File: src/rtl/gate_op_pkg.sv
// Shared definitions for the gate operation scheduler: opcodes and FSM state encoding.
package gate_op_pkg;

   localparam logic [1:0] OP_AND = 2'b00;
   localparam logic [1:0] OP_OR  = 2'b01;
   localparam logic [1:0] OP_NOT = 2'b10;
   localparam logic [1:0] OP_BUF = 2'b11;

   typedef enum logic [1:0] {
      IDLE = 2'd0,
      EXEC = 2'd1,
      RESP = 2'd2
   } state_t;

endpackage

File: src/rtl/bitwise_logic_unit.sv
// Combinational W-bit bitwise unit: AND, OR, NOT, BUF selected by a 2-bit opcode.
module bitwise_logic_unit
   import gate_op_pkg::*;
#(
   parameter int W = 4
) (
   input  logic [1:0]   op,
   input  logic [W-1:0] a,
   input  logic [W-1:0] b,
   output logic [W-1:0] y
);

   always_comb begin
      y = '0;
      case (op)
         OP_AND:  y = a & b;
         OP_OR:   y = a | b;
         OP_NOT:  y = ~a;
         OP_BUF:  y = a;
         default: y = a;
      endcase
   end

endmodule

File: src/rtl/gate_op_scheduler.sv
// Round-robin scheduler sharing one bitwise logic unit between NREQ requesters,
// returning a registered result and requester ID over a valid/ready channel.
module gate_op_scheduler
   import gate_op_pkg::*;
#(
   parameter int NREQ = 4,
   parameter int W    = 4,
   parameter int IDW  = $clog2(NREQ)
) (
   input  logic              clk,
   input  logic              rst_n,
   input  logic [NREQ-1:0]   req_valid,
   output logic [NREQ-1:0]   req_ready,
   input  logic [2*NREQ-1:0] req_op,
   input  logic [W*NREQ-1:0] req_a,
   input  logic [W*NREQ-1:0] req_b,
   output logic              rsp_valid,
   input  logic              rsp_ready,
   output logic [W-1:0]      rsp_data,
   output logic [IDW-1:0]    rsp_id,
   output logic [7:0]        ops_done
);

   // Handshake: a request transfers in the IDLE cycle where req_valid[i] and
   // req_ready[i] are both high; a response transfers when rsp_valid and rsp_ready are high.

   state_t         state, state_nxt;
   logic [IDW-1:0] prio_ptr;
   logic [IDW-1:0] ptr_nxt;
   logic           grant_found;
   logic [IDW-1:0] grant_id;
   int             idx;

   logic [1:0]     sel_op;
   logic [W-1:0]   sel_a, sel_b;
   logic [1:0]     cap_op;
   logic [W-1:0]   cap_a, cap_b;
   logic [IDW-1:0] cap_id;
   logic [W-1:0]   alu_y;

   // Search upward from prio_ptr with wrap, first valid index wins.
   always_comb begin
      grant_found = 1'b0;
      grant_id    = '0;
      idx         = 0;
      for (int k = 0; k < NREQ; k++) begin
         idx = int'(prio_ptr) + k;
         if (idx >= NREQ) idx = idx - NREQ;
         if (!grant_found && req_valid[idx[IDW-1:0]]) begin
            grant_found = 1'b1;
            grant_id    = idx[IDW-1:0];
         end
      end
   end

   always_comb begin
      sel_op = '0;
      sel_a  = '0;
      sel_b  = '0;
      for (int i = 0; i < NREQ; i++) begin
         if (grant_id == IDW'(i)) begin
            sel_op = req_op[2*i +: 2];
            sel_a  = req_a[W*i +: W];
            sel_b  = req_b[W*i +: W];
         end
      end
   end

   assign ptr_nxt   = (rsp_id == IDW'(NREQ-1)) ? '0 : rsp_id + IDW'(1);
   assign rsp_valid = (state == RESP);

   bitwise_logic_unit #(.W(W)) u_logic (
      .op (cap_op),
      .a  (cap_a),
      .b  (cap_b),
      .y  (alu_y)
   );

   always_comb begin
      state_nxt = state;
      req_ready = '0;
      case (state)
         IDLE: begin
            if (grant_found && rst_n) begin
               req_ready[grant_id] = 1'b1;
               state_nxt           = EXEC;
            end
         end
         EXEC:    state_nxt = RESP;
         RESP:    if (rsp_ready) state_nxt = IDLE;
         default: state_nxt = IDLE;
      endcase
   end

   always_ff @(posedge clk or negedge rst_n) begin
      if (!rst_n) begin
         state    <= IDLE;
         prio_ptr <= '0;
         cap_op   <= '0;
         cap_a    <= '0;
         cap_b    <= '0;
         cap_id   <= '0;
         rsp_data <= '0;
         rsp_id   <= '0;
         ops_done <= '0;
      end else begin
         state <= state_nxt;
         case (state)
            IDLE: begin
               if (grant_found) begin
                  cap_op <= sel_op;
                  cap_a  <= sel_a;
                  cap_b  <= sel_b;
                  cap_id <= grant_id;
               end
            end
            EXEC: begin
               rsp_data <= alu_y;
               rsp_id   <= cap_id;
            end
            RESP: begin
               if (rsp_ready) begin
                  prio_ptr <= ptr_nxt;
                  if (ops_done != 8'hFF) ops_done <= ops_done + 8'd1;
               end
            end
            default: ;
         endcase
      end
   end

endmodule

File: config.mk
export PLATFORM = asap7
export DESIGN_NAME = gate_op_scheduler
export DESIGN_NICKNAME = d
export VERILOG_FILES = /design/src/rtl/gate_op_pkg.sv /design/src/rtl/bitwise_logic_unit.sv /design/src/rtl/gate_op_scheduler.sv
export SDC_FILE = /design/constraint.sdc
export NUM_CORES = 1
export LEC_CHECK = 0
export BUFFER_PORTS_ARGS = -buffer_cell BUFx4_ASAP7_75t_R
export CORE_ASPECT_RATIO = 0.9
export CORE_MARGIN = 3
export CORE_UTILIZATION = 25
export CORNER = BC
export CTS_CLUSTER_SIZE = 20
export DETAILED_ROUTE_END_ITERATION = 10
export PLACE_DENSITY = 0.58
export SLEW_MARGIN = 15
export SYNTH_ARGS = -nofsm -noshare
export SYNTH_HDL_FRONTEND = slang
export SYNTH_SLANG_ARGS = --single-unit
File: constraint.sdc
# times in ps, capacitances in fF
create_clock -name clk -period 170 [get_ports clk]
set_input_delay 17 -clock clk [delete_from_list [all_inputs] [get_ports clk]]
set_output_delay 17 -clock clk [all_outputs]
set_load 0.5 [all_outputs]
File: asap7_excerpts/config.mk
# Excerpt of asap7/config.mk
# A value set with ?= is a default, which the design's own settings replace.
export DONT_USE_CELLS          = *x1p*_ASAP7* *xp*_ASAP7*
export DONT_USE_CELLS          += SDF* ICG*
export MIN_ROUTING_LAYER       ?= M2
export MIN_CLK_ROUTING_LAYER   ?= M4
export MAX_ROUTING_LAYER       ?= M7
File: asap7_excerpts/tech.lef
# Excerpt of asap7/lef/asap7_tech_1x_201209.lef
LAYER M2
  TYPE ROUTING ;
  DIRECTION HORIZONTAL ;
  WIDTH 0.018 ;
  PITCH 0.045 0.036 ;
END M2
LAYER M3
  TYPE ROUTING ;
  DIRECTION VERTICAL ;
  PITCH 0.036 ;
  WIDTH 0.018 ;
END M3
LAYER M4
  TYPE ROUTING ;
  DIRECTION HORIZONTAL ;
  PITCH 0.048 ;
  WIDTH 0.024 ;
END M4
LAYER M5
  TYPE ROUTING ;
  DIRECTION VERTICAL ;
  PITCH 0.048 ;
  WIDTH 0.024 ;
END M5
LAYER M6
  TYPE ROUTING ;
  DIRECTION HORIZONTAL ;
  PITCH 0.064 ;
  WIDTH 0.032 ;
END M6
LAYER M7
  TYPE ROUTING ;
  DIRECTION VERTICAL ;
  PITCH 0.064 ;
  WIDTH 0.032 ;
  TYPE ROUTING ;
  DIRECTION VERTICAL ;
END M7
# Excerpt of asap7/lef/asap7sc7p5t_28_R_1x_220121a.lef
SITE asap7sc7p5t
  CLASS CORE ;
  SIZE 0.054 BY 0.270 ;
END asap7sc7p5t
File: asap7_excerpts/setRC.tcl
# Excerpt of asap7/setRC.tcl
# kohm/um and fF/um, for estimates until the routed wires are extracted.
set_layer_rc -layer M2 -resistance 4.62311E-02 -capacitance 1.84542E-01
set_layer_rc -layer M3 -resistance 3.63251E-02 -capacitance 1.53955E-01
set_layer_rc -layer M4 -resistance 2.03083E-02 -capacitance 1.89434E-01
set_layer_rc -layer M5 -resistance 1.93005E-02 -capacitance 1.71593E-01
set_layer_rc -layer M6 -resistance 1.18619E-02 -capacitance 1.76146E-01
set_layer_rc -layer M7 -resistance 1.25311E-02 -capacitance 1.47030E-01
set_wire_rc -signal -resistance 3.23151E-02 -capacitance 1.73323E-01
set_wire_rc -clock -resistance 5.13971E-02 -capacitance 1.44549E-01
File: asap7_excerpts/cells.lib
/* An excerpt, not the whole library; the values are those that the flow read. Cells: for some kinds
   of gate, the type with the most total area after synthesis (run 1). Some cells of the worst setup
   path after synthesis (run 1) are included. Some of that path's arcs have their delay table, with
   only the index points near the path's slews and loads. Of an arc's conditions, only those that
   set its delay on the path are kept. All files have the units and conditions of the first. Other
   cells, attributes and tables are omitted. */
/* asap7/lib/NLDM/asap7sc7p5t_AO_RVT_FF_nldm_211120.lib.gz */
library (asap7sc7p5t_AO_RVT_FF_nldm_211120) {
  delay_model : table_lookup;
  capacitive_load_unit (1,ff);
  leakage_power_unit : "1pW";
  time_unit : "1ps";
  voltage_unit : "1V";
  nom_temperature : 0;
  nom_voltage : 0.77;
  operating_conditions (PVT_0P77V_0C) {
    process : 1;
    temperature : 0;
    voltage : 0.77;
  }
  lu_table_template (delay_template_7x7_x1) {
    variable_1 : input_net_transition;
    variable_2 : total_output_net_capacitance;
  }
  cell (AO21x1_ASAP7_75t_R) {
    area : 0.08748;
    leakage_power () {
      value : 82.0151;
    }
    pin (Y) {
      direction : output;
      function : "(A1 * A2) + (B)";
    }
    pin (A1) {
      direction : input;
      capacitance : 0.620008;
      rise_capacitance : 0.620008;
      fall_capacitance : 0.611597;
    }
    pin (A2) {
      direction : input;
      capacitance : 0.634173;
      rise_capacitance : 0.634173;
      fall_capacitance : 0.634001;
    }
    pin (B) {
      direction : input;
      capacitance : 0.634463;
      rise_capacitance : 0.626818;
      fall_capacitance : 0.634463;
    }
  }
  cell (AO21x2_ASAP7_75t_R) {
    area : 0.10206;
    pin (Y) {
      direction : output;
      function : "(A1 * A2) + (B)";
      timing () {
        related_pin : "B";
        timing_sense : positive_unate;
        timing_type : combinational;
        when : "(!A1 * A2)";
        cell_fall (delay_template_7x7_x1) {
          index_1 ("5, 10, 20");
          index_2 ("1.44, 2.88, 5.76");
          values ( \
            "18.1785, 20.662, 24.7912", \
            "19.3055, 21.7976, 25.9234", \
            "21.5549, 24.0298, 28.1465" \
          );
        }
      }
    }
    pin (A1) {
      direction : input;
      capacitance : 0.619635;
      rise_capacitance : 0.619635;
      fall_capacitance : 0.612907;
    }
    pin (A2) {
      direction : input;
      capacitance : 0.635558;
      rise_capacitance : 0.635482;
      fall_capacitance : 0.635558;
    }
    pin (B) {
      direction : input;
      capacitance : 0.635811;
      rise_capacitance : 0.628616;
      fall_capacitance : 0.635811;
    }
  }
}
/* asap7/lib/NLDM/asap7sc7p5t_INVBUF_RVT_FF_nldm_220122.lib.gz */
library (asap7sc7p5t_INVBUF_RVT_FF_nldm_211120) {
  lu_table_template (delay_template_7x7_x1) {
    variable_1 : input_net_transition;
    variable_2 : total_output_net_capacitance;
  }
  cell (BUFx3_ASAP7_75t_R) {
    area : 0.08748;
    pin (Y) {
      direction : output;
      function : "A";
      timing () {
        related_pin : "A";
        timing_sense : positive_unate;
        timing_type : combinational;
        cell_fall (delay_template_7x7_x1) {
          index_1 ("5, 10");
          index_2 ("5.76, 11.52, 23.04");
          values ( \
            "16.5021, 21.2998, 30.376", \
            "18.1104, 22.91, 31.9999" \
          );
        }
      }
    }
    pin (A) {
      direction : input;
      capacitance : 0.693513;
      rise_capacitance : 0.693366;
      fall_capacitance : 0.693513;
    }
  }
  cell (INVx1_ASAP7_75t_R) {
    area : 0.04374;
    leakage_power () {
      value : 32.6162;
    }
    pin (Y) {
      direction : output;
      function : "!A";
    }
    pin (A) {
      direction : input;
      capacitance : 0.683716;
      rise_capacitance : 0.683678;
      fall_capacitance : 0.683716;
    }
  }
  cell (INVx2_ASAP7_75t_R) {
    area : 0.05832;
    pin (Y) {
      direction : output;
      function : "!A";
      timing () {
        related_pin : "A";
        timing_sense : negative_unate;
        timing_type : combinational;
        cell_fall (delay_template_7x7_x1) {
          index_1 ("20, 40, 80");
          index_2 ("2.88, 5.76");
          values ( \
            "9.84565, 14.151", \
            "12.6278, 18.3764", \
            "15.9492, 23.5895" \
          );
        }
      }
    }
    pin (A) {
      direction : input;
      capacitance : 1.32045;
      rise_capacitance : 1.31949;
      fall_capacitance : 1.32045;
    }
  }
}
/* asap7/lib/NLDM/asap7sc7p5t_OA_RVT_FF_nldm_211120.lib.gz */
library (asap7sc7p5t_OA_RVT_FF_nldm_211120) {
  cell (OA211x2_ASAP7_75t_R) {
    area : 0.11664;
    leakage_power () {
      value : 109.87;
    }
    pin (Y) {
      direction : output;
      function : "(A1 * B * C) + (A2 * B * C)";
    }
    pin (A1) {
      direction : input;
      capacitance : 0.541166;
      rise_capacitance : 0.536639;
      fall_capacitance : 0.541166;
    }
    pin (A2) {
      direction : input;
      capacitance : 0.570419;
      rise_capacitance : 0.570067;
      fall_capacitance : 0.570419;
    }
    pin (B) {
      direction : input;
      capacitance : 0.437017;
      rise_capacitance : 0.437017;
      fall_capacitance : 0.430291;
    }
    pin (C) {
      direction : input;
      capacitance : 0.447261;
      rise_capacitance : 0.447261;
      fall_capacitance : 0.439142;
    }
  }
}
/* asap7/lib/NLDM/asap7sc7p5t_SIMPLE_RVT_FF_nldm_211120.lib.gz */
library (asap7sc7p5t_SIMPLE_RVT_FF_nldm_250407) {
  lu_table_template (delay_template_7x7) {
    variable_1 : input_net_transition;
    variable_2 : total_output_net_capacitance;
  }
  cell (OR3x1_ASAP7_75t_R) {
    area : 0.08748;
    pin (Y) {
      direction : output;
      function : "(A) + (B) + (C)";
      timing () {
        related_pin : "C";
        timing_sense : positive_unate;
        timing_type : combinational;
        cell_fall (delay_template_7x7) {
          index_1 ("5, 10, 20");
          index_2 ("0.72, 1.44");
          values ( \
            "19.7481, 22.3152", \
            "20.6325, 23.1986", \
            "22.3352, 24.8895" \
          );
        }
      }
    }
    pin (A) {
      direction : input;
      capacitance : 0.653695;
      rise_capacitance : 0.653695;
      fall_capacitance : 0.652467;
    }
    pin (B) {
      direction : input;
      capacitance : 0.613187;
      rise_capacitance : 0.60146;
      fall_capacitance : 0.613187;
    }
    pin (C) {
      direction : input;
      capacitance : 0.646268;
      rise_capacitance : 0.633163;
      fall_capacitance : 0.646268;
    }
  }
  cell (OR4x1_ASAP7_75t_R) {
    area : 0.10206;
    pin (Y) {
      direction : output;
      function : "(A) + (B) + (C) + (D)";
      timing () {
        related_pin : "D";
        timing_sense : positive_unate;
        timing_type : combinational;
        cell_fall (delay_template_7x7) {
          index_1 ("10, 20");
          index_2 ("0.72, 1.44");
          values ( \
            "26.2724, 29.148", \
            "27.7786, 30.6621" \
          );
        }
      }
    }
    pin (A) {
      direction : input;
      capacitance : 0.65693;
      rise_capacitance : 0.65693;
      fall_capacitance : 0.65538;
    }
    pin (B) {
      direction : input;
      capacitance : 0.613645;
      rise_capacitance : 0.602144;
      fall_capacitance : 0.613645;
    }
    pin (C) {
      direction : input;
      capacitance : 0.612334;
      rise_capacitance : 0.599666;
      fall_capacitance : 0.612334;
    }
    pin (D) {
      direction : input;
      capacitance : 0.630443;
      rise_capacitance : 0.61667;
      fall_capacitance : 0.630443;
    }
  }
  cell (XNOR2x2_ASAP7_75t_R) {
    area : 0.16038;
    pin (Y) {
      direction : output;
      function : "(A * B) + (!A * !B)";
      timing () {
        related_pin : "B";
        timing_sense : non_unate;
        timing_type : combinational;
        cell_rise (delay_template_7x7) {
          index_1 ("10, 20");
          index_2 ("1.44, 2.88");
          values ( \
            "21.748, 24.0141", \
            "24.3823, 26.647" \
          );
        }
      }
    }
    pin (A) {
      direction : input;
      capacitance : 1.08224;
      rise_capacitance : 1.07583;
      fall_capacitance : 1.08224;
    }
    pin (B) {
      direction : input;
      capacitance : 1.01434;
      rise_capacitance : 1.01434;
      fall_capacitance : 0.918217;
    }
  }
}
/* asap7/lib/NLDM/asap7sc7p5t_SEQ_RVT_FF_nldm_220123.lib */
library (asap7sc7p5t_SEQ_RVT_FF_nldm_220123) {
  lu_table_template (delay_template_7x7) {
    variable_1 : input_net_transition;
    variable_2 : total_output_net_capacitance;
  }
  cell (DFFASRHQNx1_ASAP7_75t_R) {
    area : 0.37908;
    leakage_power () {
      value : 190.671;
    }
    pin (QN) {
      direction : output;
      function : "IQN";
      timing () {
        related_pin : "CLK";
        timing_sense : non_unate;
        timing_type : rising_edge;
        cell_rise (delay_template_7x7) {
          index_1 ("5, 10");
          index_2 ("2.88, 5.76");
          values ( \
            "46.3054, 55.9834", \
            "47.8334, 57.5094" \
          );
        }
      }
    }
    pin (CLK) {
      direction : input;
      capacitance : 0.503152;
      rise_capacitance : 0.503152;
      fall_capacitance : 0.502958;
    }
    pin (D) {
      direction : input;
      capacitance : 0.623429;
      rise_capacitance : 0.623429;
      fall_capacitance : 0.620511;
    }
    pin (RESETN) {
      direction : input;
      capacitance : 0.802909;
      rise_capacitance : 0.802909;
      fall_capacitance : 0.800303;
    }
    pin (SETN) {
      direction : input;
      capacitance : 1.16446;
      rise_capacitance : 1.16211;
      fall_capacitance : 1.16446;
    }
    ff (IQN,IQNN) {
      clear : "!SETN";
      clocked_on : "CLK";
      next_state : "!D";
      preset : "!RESETN";
    }
  }
}
# After elaboration in Yosys (flattened, before gate mapping)
# Cells that the tools add are included.
[word_totals]
reg_bits = 30
latchBits = 0
ramBits = 0
romBits = 0
input_bits = 47
mem_count = 0
[op_classes]
addsub = 9
mul = 0
div_mod_pow = 0
n_lt_le_gt_ge = 10
n_eq_ne = 12
shifts = 0
mux = 41
bitwise = 3
n_reduce_logical = 15
[op_table]
columns = ["op", "n"]
rows = [
  ["$mux 4", 10],
  ["$mux 2", 15],
  ["$pmux 4 s4", 1],
  ["$lt 2x3->1 const B", 5],
  ["$eq 2x2->1 const B", 6],
  ["$ge 3x3->1 const B", 3],
  ["$mux 1", 9],
  ["$add 8x1->8 const B", 1],
  ["$bmux 1 s2", 4],
  ["$ne 8x8->1 const B", 1],
  ["$sub 2x1->2 const B", 4],
  ["$add 2x2->3 const B", 2],
  ["$eq 2x1->1 const B", 3],
  ["$logic_not 2->1", 3],
  ["$pmux 2 s3", 1],
  ["$reduce_and 2->1", 3],
  ["$logic_and 1x1->1", 5],
  ["$and 4x4->4", 1],
  ["$not 4->4", 1],
  ["$or 4x4->4", 1],
  ["$add 2x1->3 const B", 1],
  ["$ge 2x3->1 const B", 1],
  ["$logic_not 1->1", 3],
  ["$reduce_and 3->1", 1],
  ["other kinds (5)", 5],
]

# Longest topological paths before layout
# Gate-level depths: netlist (run 1).
[logic_depth]
ltp_word = 20
mapped_depth = 7
ltp_nobuf = 5

# Cells and area by module
# From an unflattened synthesis (run 1), not the netlist that was laid out.
[unflattened]
cells_unflattened = 230
hier_area_um2 = 31.172
[by_module_without_submodules]
columns = ["mod", "instances", "cells_per_inst", "area_per_inst_um2", "seq_area_each_um2"]
rows = [
  ["gate_op_scheduler", 1, 212, 29.510, 11.372],
  ["bitwise_logic_unit", 1, 18, 1.662, 0.000],
]

# Worst setup path after synthesis (run 1)
# Ideal clock, no wire load.
[synth_timing]
path_type = "reg2reg"
startpoint = "register state[0]"
endpoint = "register ops_done[3]"
arrival_time_ps = 172.1
slack_ps = -16.8
path_stages_with_launch = 7
path_buffers = 1
cell_sequence = "DFFASRHQNx1 INVx2 OR3x1 BUFx3 AO21x2 OR4x1 XNOR2x2"
[synth_via]
elab_chain_cells = 2
[synth_lines]
columns = ["element", "line", "source"]
rows = [
  ["start: declaration", "gate_op_scheduler.sv:27", "state_t state, state_nxt;"],
  ["start signal: assignment", "gate_op_scheduler.sv:107", "state <= state_nxt;"],
  ["$eq 2x2->1", "gate_op_scheduler.sv:108", "case (state)"],
  ["$reduce_and 3->1 (no source line)", "n/a", ""],
  ["end signal: assignment", "gate_op_scheduler.sv:124", "if (ops_done != 8'hFF) ops_done <= ops_done + 8'd1;"],
  ["end: declaration", "gate_op_scheduler.sv:21", "output logic [7:0] ops_done"],
]
# Every way passes these cells.
# A chain may end at the register's enable or synchronous reset.

# Worst setup path in the final report (run 1)
[layout_timing]
startpoint = "register prio_ptr[1]"
endpoint = "output port req_ready[2]"
[layout_via]
elab_chain_cells = 20
word_cells_on_any_way = 45
[layout_lines]
columns = ["element", "line", "source"]
rows = [
  ["start: declaration", "gate_op_scheduler.sv:28", "logic [IDW-1:0] prio_ptr;"],
  ["start signal: assignment", "gate_op_scheduler.sv:123", "prio_ptr <= ptr_nxt;"],
  ["branches (longest 18 deep; another with $add 2x1->3)", "n/a", ""],
  ["$mux 4 (*)", "gate_op_scheduler.sv:84", "if (grant_found && rst_n) begin"],
  ["$mux 4 (*)", "gate_op_scheduler.sv:82", "case (state)"],
  ["end: declaration", "gate_op_scheduler.sv:13", "output logic [NREQ-1:0] req_ready,"],
]
# Mark *: on every way between the ends. The select of a mux whose other input is x is not followed.

# The excerpt's cells in the synthesized netlist (run 1)
[synth_cells_by_type]
columns = ["cell", "n", "total_area_um2"]
rows = [
  ["DFFASRHQNx1", 30, 11.372],
  ["OA211x2", 39, 4.549],
  ["AO21x1", 19, 1.662],
  ["INVx1", 28, 1.225],
  ["OR3x1", 9, 0.787],
  ["XNOR2x2", 3, 0.481],
  ["BUFx3", 4, 0.350],
  ["AO21x2", 1, 0.102],
  ["OR4x1", 1, 0.102],
  ["INVx2", 1, 0.058],
  ["other types (22)", 82, 8.879],
  ["all cells", 217, 29.568],
]

# Worst setup path after synthesis (run 1), arc by arc
# Ideal clock, no wire load.
[synth_launch]
path_type = "reg2reg"
launch_clk_at_ps = 0.0
[synth_arcs]
columns = ["cell", "pins", "edges", "input_transition_ps", "load_fF", "arc_delay_ps"]
rows = [
  ["DFFASRHQNx1", "CLK -> QN", "rise -> rise", 0.0, 3.31, 46.2],
  ["INVx2", "A -> Y", "rise -> fall", 29.9, 3.41, 12.1],
  ["OR3x1", "C -> Y", "fall -> fall", 14.9, 0.69, 21.4],
  ["BUFx3", "A -> Y", "fall -> fall", 8.4, 6.87, 18.5],
  ["AO21x2", "B -> Y", "fall -> fall", 14.5, 4.48, 25.1],
  ["OR4x1", "D -> Y", "fall -> fall", 15.5, 0.92, 27.9],
  ["XNOR2x2", "B -> Y", "fall -> rise", 11.4, 0.62, 20.8],
]
[synth_path_end]
arrival_time_ps = 172.1
required_time_ps = 155.3
slack_ps = -16.8

==> out/metrics.yaml, run 1 <==
synth:
  synth_seq_cells: 30
  synth_cell_type_count: 32
  yosys_warnings: 1
  async_reset_ff_frac: 1.000
  yosysSeqAreaShare: 0.3846
  synth_area_um2: 29.57
  synth_cells: 217
  syn_area_per_cell_um2: 0.1363
  synth_flop_cell: "DFFASRHQNx1"
layout:
  fill_cells: 606
  diodes: 0
  nNetsFinal: 399
  syn_to_final_growth_pct: 52.17
  multi_input_area_um2: 15.94
  final_area_um2: 44.99
  final_util: 0.3953
  drive_gt1_frac: 0.5524
  register_area_um2: 11.37
  final_cell_mix: "BUFx4, OA211x2, DFFASRHQNx1, TIEHIx1, BUFx3"
  final_common_cell: "BUFx4"
timing:
  finalCritPeriodShare: 1.252
  layout_setup_ws_ps: -42.85
  slew_headroom: 0.7839
  finalSetupViolations: 14
  max_freq_ghz: 4.698
  rsz0062_at_grt: "true"
  tightest_slew_ps: 69.14
  skew_ps: 2.017
  slew_violations: 0
  finalHoldViolCount: 0
  fin_crit_ps: 212.9
run_status:
  status: "finished with violations"
  failed_checks: "negative setup slack"
floorplanning:
  fp.dieW_um: 17.46
  io_pins: 66
  die_h_um: 16.32
  die_area_um2: 284.9
  initial_utilization: 0.2598
  row_count: 37
  core_area_um2: 113.8
power:
  irDropWorstVdd_mv: 7.947
  power.total_uw: 2146
  power.switching_uw: 727.2
  pwr-share-comb: 0.636
  p_sw_frac: 0.3388
  leakagePower_uw: 0.02556
  pwr-share-clk: 0.112
  seq_power_share: 0.252
  p_int_uw: 1419
  powerDensity_nw_per_um2: 47690
drt:
  drc: 0
  dr_total_vias: 2682
  drtIter0Drc: 97
  drt-total-wl_um: 893
  vias_per_cell: 6.281
  ant_nets: 0
  firstDrtPassIters: 4
  post_drt_wl_per_cell_um: 2.091
clocking:
  clock-sinks: 30
  cts_inserted_buffers: 5
  cts.htree.levels: 2
  clkSlewWorstSetupHoldPaths_ps: 15
  cts-root-buf: "BUFx4"
  tritoncts: "done"
  clk-insertion-delay-late_ps: 40
  clk_path_buf_depth: 2
global_route:
  grt_pass1_vias: 2472
  grt_pass1_wl_um: 1353
  track_usage: 0.03774
  grt_overflow_total: 0
  grt_max_degree: 31
placement:
  place_hpwl_um: 720.6
  routabilityCongestion: 0.5243
  portBuffers: 65
  place_area_um2: 41.95
setup_path:
  worst-setup-path-type: "register to primary output"
  cp_max_fo: 5
  required_ps: 153
  cp.arrival_ps: 196
  critPathCaptureType: "primary output"
  ff2ff_setup_slack_ps: -31
  cp-start-kind: "register"
run:
  cap_viol_max_count: 0
min_path:
  hold_path.class: "primary input to asynchronous set/reset pin"
cell usage after synthesis (all sizes together) (2+ instances only):
| cell | n | area (µm²) |
|---|---|---|
| BUF | 14 | 1.239 |
| NOR2 | 8 | 0.6998 |
| AO221 | 11 | 1.604 |
| OAI21 | 4 | 0.4666 |
| DFFASRHQN | 30 | 11.37 |
| AO21 | 20 | 1.764 |
| AND3 | 6 | 0.5395 |
| OA21 | 13 | 1.327 |
| OR5 | 2 | 0.2333 |
| OA211 | 39 | 4.549 |
| XNOR2 | 4 | 0.6561 |
| AOI21 | 2 | 0.2333 |
| NAND2 | 8 | 0.6998 |
| AOI221 | 2 | 0.4082 |
| INV | 29 | 1.283 |
| OR3 | 9 | 0.7873 |
| AND2 | 8 | 0.6998 |
| OR2 | 2 | 0.2624 |
final timing paths:
kind	startpoint	endpoint	cells after the start
setup / recovery	prio_ptr[1]	req_ready[2]	6
hold reg to reg	cap_id[1]	cap_id[1]	1
setup reg to reg	prio_ptr[1]	cap_a[2]	8
hold / removal	rst_n	rsp_data[2]	2
max in group asynchronous	rst_n	rsp_id[0]	2
min in group clk	rst_n	state[0]	2
timing repair:
action                                  CTS  global route
setup buffers                             9             5
cloned                                    2             2
endpoints found under the setup margin   16            17
resized for setup                        17            14
hold endpoints to repair                  1             0
pin swaps                                 8             6
hold buffers                              1             0
state kept, by name, summed over array words and instances (netlist names):
name / flops
cap_a: 4
cap_b: 4
cap_id: 2
cap_op: 2
ops_done: 8
prio_ptr: 2
rsp_data: 4
rsp_id: 2
state: 2
through the flow:
stage                     instances  setup TNS, ps  hold WS (ps)  worst slack, ps
after floorplan                 246         -139.7       0.09650           -14.96
after global placement          404         -142.1         40.96           -13.49
after detailed placement        404         -175.8         41.79           -16.79
after CTS                       424         -417.5        0.7493           -46.01
after global routing            427         -528.7        0.5582           -48.09
final                           427         -453.9         1.499           -42.85
final cells by class:
cell class / instances / area share
well taps: 74 / 0.04796
flip-flops and latches: 30 / 0.2528
multi-input cells: 143 / 0.3542
repair buffers: 113 / 0.2651
inverters: 29 / 0.02884
tie cells: 30 / 0.02916
clock buffers: 8 / 0.02203
per-layer routing:
layer | track usage | wire (µm) | vias to the layer above
M1 | - | - | 1029
M2 | 0.07655 | 324 | 1446
M3 | 0.06369 | 362 | 172
M4 | 0.02861 | 145 | 35
M5 | 0.01852 | 60 | 0
M6 | 0 | 0 | 0
M7 | 0 | 0 | -
power by group through the flow:
stage / Combinational [µW] / Clock (µW) / Sequential [µW]
2_1_floorplan: 828 / 0 / 556
4_1_cts: 1330 / 242 / 542
5_1_grt: 1430 / 253 / 550
6_report: 1370 / 240 / 541
3_3_place_gp: 1220 / 0 / 551
3_5_place_dp: 1230 / 0 / 553
worst max-delay path, stage by stage, from the launching register on:
cell and delay, ps:
DFFASRHQNx1 58, AOI221x1 24, BUFx6f 18, OA21x2 21, NOR2x2 8, AND2x4 14, BUFx6f 10
kinds of logic after synthesis:
family,share of synthesized area
AO/OA/AOI/OAI,0.3595
XOR/XNOR,0.02761
other,0.001479
buffers and inverters,0.08531
AND/OR/NAND/NOR,0.1415
flip-flops,0.3846
No activity file was read; power rests on OpenSTA's default activity.
==> inputs of run 2 (changes only) <==
--- a/config.mk
+++ b/config.mk
@@ -10,6 +10,7 @@
 export CORE_MARGIN = 3
 export CORE_UTILIZATION = 25
 export CORNER = BC
+export CTS_BUF_LIST = BUFx4_ASAP7_75t_R BUFx8_ASAP7_75t_R BUFx16f_ASAP7_75t_R
 export CTS_CLUSTER_SIZE = 20
 export DETAILED_ROUTE_END_ITERATION = 10
 export PLACE_DENSITY = 0.58
==> run 2 against run 1 <==
The flow still finishes with violations (negative setup slack). Core utilization decreased by 0.18 points. Die area unchanged. Worst hold slack got worse by 0.21 ps. First-iteration DRC count increased by 23%. Power decreased by 1.9%. Global-route usage about the same. Register-to-register slack about the same. Sequential power about the same. Sequential share of layout area increased by 0.12 points. Critical endpoint unchanged. Largest cell class unchanged. Largest power group unchanged.
==> out/metrics.yaml, run 2 (synthesized netlist as in run 1, its figures left out) <==
run_status:
  status: "finished with violations"
  failed_checks: "negative setup slack"
drt:
  drt-total-wl_um: 895  # +0.22%
  firstDrtPassIters: 3  # -1
  vias_per_cell: 6.272  # -0.15%
  post_drt_wl_per_cell_um: 2.096  # +0.22%
  drtIter0Drc: 119  # +23%
  ant_nets: 0  # unchanged
  drc: 0  # unchanged
  dr_total_vias: 2678  # -0.15%
global_route:
  grt_pass1_wl_um: 1358  # +0.37%
  grt_use_m4: 0.02861  # unchanged
  use_m2: 0.07617  # -0.0003800
  grt_pass1_vias: 2478  # +0.24%
  grt_overflow_total: 0  # unchanged
  m3_usage: 0.06432  # +0.0006326
  grt_max_degree: 31  # unchanged
  track_usage: 0.03779  # +0.00004603
  busiest_layer: "M2"
floorplanning:
  io_pins: 66  # unchanged
  initial_utilization: 0.2598  # unchanged
  die_h_um: 16.32  # unchanged
  die_area_um2: 284.9  # unchanged
  row_count: 37  # unchanged
  fp.dieW_um: 17.46  # unchanged
  core_area_um2: 113.8  # unchanged
layout:
  final_cell_mix: "BUFx4, OA211x2, DFFASRHQNx1, TIEHIx1, BUFx3"
  diodes: 0  # unchanged
  nNetsFinal: 399  # unchanged
  fill_cells: 609  # +0.50%
  largest_register_ffs: 8  # unchanged
  final_common_cell: "BUFx4"
  drive_gt1_frac: 0.5524  # unchanged
  instances_no_fill: 427  # unchanged
  final_util: 0.3935  # -0.001793
  top_register: "ops_done"
  syn_to_final_growth_pct: 51.48
placement:
  dp_cells: 404  # unchanged
  place_hpwl_um: 720.6  # unchanged
  pre_cts_ws_ps: -16.79  # unchanged
  portBuffers: 65  # unchanged
  routabilityCongestion: 0.5243  # unchanged
clocking:
  clock-sinks: 30  # unchanged
  cts-root-buf: "BUFx4"
  cts_inserted_buffers: 5  # unchanged
  clkSlewWorstSetupHoldPaths_ps: 15  # about the same
  tritoncts: "done"
  clk_path_buf_depth: 2  # unchanged
  clk-insertion-delay-late_ps: 41  # about the same
  cts.htree.levels: 2  # unchanged
setup_path:
  ff2ff_setup_slack_ps: -32  # about the same
  required_ps: 153  # about the same
  cp.arrival_ps: 196  # about the same
  r2r-end: "cap_op[1]"
  cp-start-kind: "register"
  worst-setup-path-type: "register to primary output"
  timing.rr.start: "prio_ptr[1]"
  critPathCaptureType: "primary output"
  cp_max_fo: 5  # unchanged
  r2r_cells: 8  # unchanged
  cp-endpoint: "req_ready[2]"
  crit_start: "prio_ptr[1]"
timing:
  finalSetupViolations: 14  # unchanged
  tightest_slew_ps: 70.37  # +1.231 ps
  fin_setup_tns_ps: -459.7  # -5.776 ps
  slew_headroom: 0.7801  # -0.003846
  slew_violations: 0  # unchanged
  finalCritPeriodShare: 1.253  # about the same
  layout_setup_ws_ps: -42.94  # -0.08780 ps
  fin_crit_ps: 212.9  # +0.08780 ps
  skew_ps: 2.339  # +0.3226 ps
  rsz0062_at_grt: "true"
  finalHoldViolCount: 0  # unchanged
  max_freq_ghz: 4.696  # about the same
min_path:
  hold_path.class: "primary input to asynchronous set/reset pin"
power:
  powerDensity_nw_per_um2: 47020  # -1.4%
  leakagePower_uw: 0.02531  # -1.0%
  irDropWorstVdd_mv: 7.258  # -8.7%
  power.total_uw: 2106  # -1.9%
run:
  cap_viol_max_count: 0  # unchanged
## run 2: where the power goes
| part | internal, µW | switching [µW] | leakage [µW] |
|---|---|---|---|
| sequential | 455 | 86.0 | 0.00354 |
| combinational | 814 | 543 | 0.0211 |
| clock | 112 | 95.2 | 0.000641 |
## run 2: worst min path at each step
stage           startpoint           to  slack (ps)  cells after the start
2_1_floorplan        rst_n     cap_a[0]         0.1                      0
3_3_place_gp   ops_done[7]  ops_done[7]          41                      1
3_5_place_dp     cap_id[1]    cap_id[1]          42                      1
4_1_cts              rst_n     state[0]         0.6                      2
5_1_grt              rst_n     state[0]           1                      2
6_report             rst_n  rsp_data[2]           1                      2
## run 2: routing by layer
layer | part of all wire | routed length [µm] | up-vias
M4 | 0.16 | 143 | 34
M5 | 0.067 | 60 | 0
M7 | 0 | 0 | -
M2 | 0.37 | 328 | 1453
M1 | - | - | 1029
M3 | 0.41 | 363 | 162
M6 | 0 | 0 | 0
## run 2: critical path, cell delays in order, from the launching register on
cell and delay [ps]:
DFFASRHQNx1 59, AOI221x1 24, BUFx6f 18, OA21x2 21
NOR2x2 8, AND2x4 14, BUFx6f 11
## run 2: layout make-up
cell class                 instances  area (µm²)  area share
multi-input combinational        143       15.94      0.3558
timing repair buffer             113       11.87      0.2650
sequential                        30       11.37      0.2539
tap                               74       2.158     0.04818
tie                               30       1.312     0.02930
inverter                          29       1.298     0.02897
clock buffer                       7      0.7873     0.01758
clock inverter                     1     0.05832    0.001302
## run 2: repair_timing
action / in CTS / in global routing
cloned: 2 / 2
setup endpoints to repair: 16 / 17
pin swaps: 8 / 6
hold buffers: 1 / 0
hold endpoints to repair: 1 / 0
setup buffers: 9 / 5
gates resized for setup: 17 / 12
## run 2: stage by stage
| step | cell area (µm²) | hold WS (ps) |
|---|---|---|
| 2_1_floorplan | 30.97 | 0.09650 |
| 4_1_cts | 44.29 | 0.6216 |
| 6_report | 44.79 | 1.290 |
| 3_5_place_dp | 41.95 | 41.79 |
| 5_1_grt | 44.79 | 0.9665 |
| 3_3_place_gp | 41.95 | 40.96 |
==> inputs of run 3 (changes only) <==
--- a/config.mk
+++ b/config.mk
@@ -10,10 +10,10 @@
 export CORE_MARGIN = 3
 export CORE_UTILIZATION = 25
 export CORNER = BC
-export CTS_BUF_LIST = BUFx4_ASAP7_75t_R BUFx8_ASAP7_75t_R BUFx16f_ASAP7_75t_R
 export CTS_CLUSTER_SIZE = 20
 export DETAILED_ROUTE_END_ITERATION = 10
-export PLACE_DENSITY = 0.58
+export PLACE_DENSITY = 0.57
+export SETUP_SLACK_MARGIN = 50.0
 export SLEW_MARGIN = 15
 export SYNTH_ARGS = -nofsm -noshare
 export SYNTH_HDL_FRONTEND = slang
==> constraint.sdc (replaced) <==
# times in ps, capacitances in fF
create_clock -name clk -period 202 [get_ports clk]
set_input_delay 20.2 -clock clk [delete_from_list [all_inputs] [get_ports clk]]
set_output_delay 20.2 -clock clk [all_outputs]
set_load 0.5 [all_outputs]
==> run 3 against run 2 <==
Clock power down 17%. Critical endpoint unchanged. Global-route usage hardly changed. Core utilization fell by 0.14 points. Largest cell class unchanged. Flip-flop and latch count is the same. Non-clock buffer count is 2 lower. Critical path depth unchanged. Final cell count decreased by 0.23%. Setup slack improved by 26 ps. The run still ends with negative setup slack unresolved. Register-to-register slack gained 20 ps. Via count rose by 0.63%. Wire length rose by 1.5%.
==> out/metrics.yaml, run 3 (synthesized netlist as in run 1, its figures left out) <==
power:
  powerDensity_nw_per_um2: 40010  # -15%
  leakagePower_uw: 0.02525  # -0.23%
  irDropWorstVdd_mv: 6.383  # -12%
timing:
  slew_violations: 0  # unchanged
  finalSetupViolations: 9  # -5
  finalHoldViolCount: 0  # unchanged
  layout_setup_ws_ps: -16.51  # +26.43 ps
  skew_ps: 2.013  # -0.3260 ps
  slew_headroom: 0.7665  # -0.01360
  max_freq_ghz: 4.576
  tightest_slew_ps: 74.72  # +4.351 ps
  fin_crit_ps: 218.5
  finalCritPeriodShare: 1.082
  whs_ps: 1.937  # +0.6472 ps
  rsz0062_at_grt: "true"
setup_path:
  cpMostUsedCell: "BUFx6f"
  cp.buffers_inverters: 2  # unchanged
  cp.arrival_ps: 198  # +2 ps
  critPathCaptureType: "primary output"
  crit_path_max_incr_delay_ps: 54  # -5 ps
  cp_max_fo: 5  # unchanged
  slowest_stage: "DFFASRHQNx1"
  path_delay_family: "flip-flops"
  worst-setup-path-type: "register to primary output"
  required_ps: 182  # +29 ps
  crit_chain: "AOI221x1, BUFx6f, OA21x2, NOR2x1, AND2x2, BUFx6f"
  cp-start-kind: "register"
clocking:
  cts_inserted_buffers: 5  # unchanged
  clock-sinks: 30  # unchanged
  cts-root-buf: "BUFx4"
  clk-insertion-delay-late_ps: 41  # about the same
  cts.htree.levels: 2  # unchanged
  cts_hold_buf: 0  # -1
  clk_path_buf_depth: 2  # unchanged
  tritoncts: "done"
  clkSlewWorstSetupHoldPaths_ps: 16  # about the same
drt:
  drt-total-wl_um: 908  # +1.5%
  drtIter0Drc: 58  # -51%
  firstDrtPassIters: 4  # +1
  post_drt_wl_per_cell_um: 2.131  # +1.7%
  vias_per_cell: 6.326  # +0.87%
  dr_total_vias: 2695  # +0.63%
  ant_nets: 0  # unchanged
  drc: 0  # unchanged
min_path:
  hold_path.class: "primary input to register"
placement:
  place_hpwl_um: 713.6  # -0.97%
  portBuffers: 65  # unchanged
  routabilityCongestion: 0.5213  # -0.57%
global_route:
  grt_pass1_wl_um: 1352  # -0.44%
  grt_overflow_total: 0  # unchanged
  grt_max_degree: 31  # unchanged
  grt_pass1_vias: 2464  # -0.56%
  track_usage: 0.03808  # +0.0002925
layout:
  diodes: 0  # unchanged
  final_util: 0.3921  # -0.001409
  syn_to_final_growth_pct: 50.94
  final_cell_mix: "BUFx4, OA211x2, BUFx3"
  drive_gt1_frac: 0.5653  # +0.01293
  final_common_cell: "BUFx4"
  top_register: "ops_done"
  largest_register_ffs: 8  # unchanged
  nNetsFinal: 398  # -0.25%
floorplanning:
  die_area_um2: 284.9  # unchanged
  io_pins: 66  # unchanged
  initial_utilization: 0.2598  # unchanged
  row_count: 37  # unchanged
  core_area_um2: 113.8  # unchanged
  die_h_um: 16.32  # unchanged
  fp.dieW_um: 17.46  # unchanged
run:
  cap_viol_max_count: 0  # unchanged
run_status:
  failed_checks: "negative setup slack"
  status: "finished with violations"
-- run 3: cell count changes in the layout (fill, tap and decap cells not counted), moves of 2 or more --
cell,delta
BUFx4,-4
INVx3,+3
BUFx6f,-3
BUFx3,+5
INVx2,+2
INVx1,-4
-- run 3: per-layer routing --
layer / wire, µm / vias up / global-route usage / share of wire
M3: 360 / 182 / 0.06073 / 0.40
M6: 0 / 0 / 0 / 0
M2: 327 / 1448 / 0.07876 / 0.36
M4: 155 / 37 / 0.03012 / 0.17
M5: 65 / 0 / 0.02036 / 0.072
M1: - / 1028 / - / -
M7: 0 / - / 0 / 0
-- run 3: what timing repair did --
| item | 4_1_cts | 5_1_grt |
|---|---|---|
| gates resized for setup | 27 | 10 |
| setup buffers | 17 | 12 |
| hold endpoints to repair | 0 | 0 |
| endpoints found under the setup margin | 28 | 31 |
| cloned | 4 | 1 |
| pin swaps | 13 | 15 |
-- run 3: worst reg2reg max path: cells and delay by family (launching register included) --
family | cells | stage delay (ps)
buffers and inverters | 5 | 83
AO/OA/AOI/OAI | 4 | 73
flip-flops | 1 | 54
-- run 3: cell type report --
| class | instances | area (µm²) |
|---|---|---|
| Tap cell | 74 | 2.158 |
| Inverter | 29 | 1.371 |
| Fill cell | 603 | 69.20 |
| Tie cell | 30 | 1.312 |
| Timing Repair Buffer | 111 | 11.49 |
| Sequential cell | 30 | 11.37 |
| Clock inverter | 2 | 0.1458 |
| Multi-Input combinational cell | 144 | 16.10 |
| Clock buffer | 6 | 0.6853 |
-- run 3: metrics by stage --
stage | power (µW) | setup WS, ps | instance area [µm²] | std cells | setup TNS [ps]
2_1_floorplan | 1170 | 17.13 | 31.04 | 246 | 0
3_3_place_gp | 1395 | 10.60 | 39.80 | 384 | 0
3_5_place_dp | 1401 | 8.176 | 39.80 | 384 | 0
4_1_cts | 1707 | -15.19 | 43.08 | 413 | -34.96
5_1_grt | 1861 | -24.33 | 44.63 | 426 | -179.0
6_report | 1785 | -16.51 | 44.63 | 426 | -107.6
-- run 3: path summary, 6_finish.rpt --
kind	slack, ps	end	startpoint	cells past startpoint
worst min-delay path	2	state[1]	rsp_ready	3
min in group asynchronous	3	rsp_data[2]	rst_n	2
worst max register to register	-12	cap_a[2]	prio_ptr[0]	9
worst max-delay path	-17	req_ready[2]	prio_ptr[0]	6
max in group asynchronous	180	state[1]	rst_n	2
worst min register to register	41	cap_id[1]	cap_id[1]	1
-- run 3: where the power goes --
part           leakage (µW)  switching (µW)  internal [µW]  total, µW
Sequential          0.00354            74.6            383        457
Combinational        0.0211             470            687       1160
Clock              0.000631            84.6           86.4        171
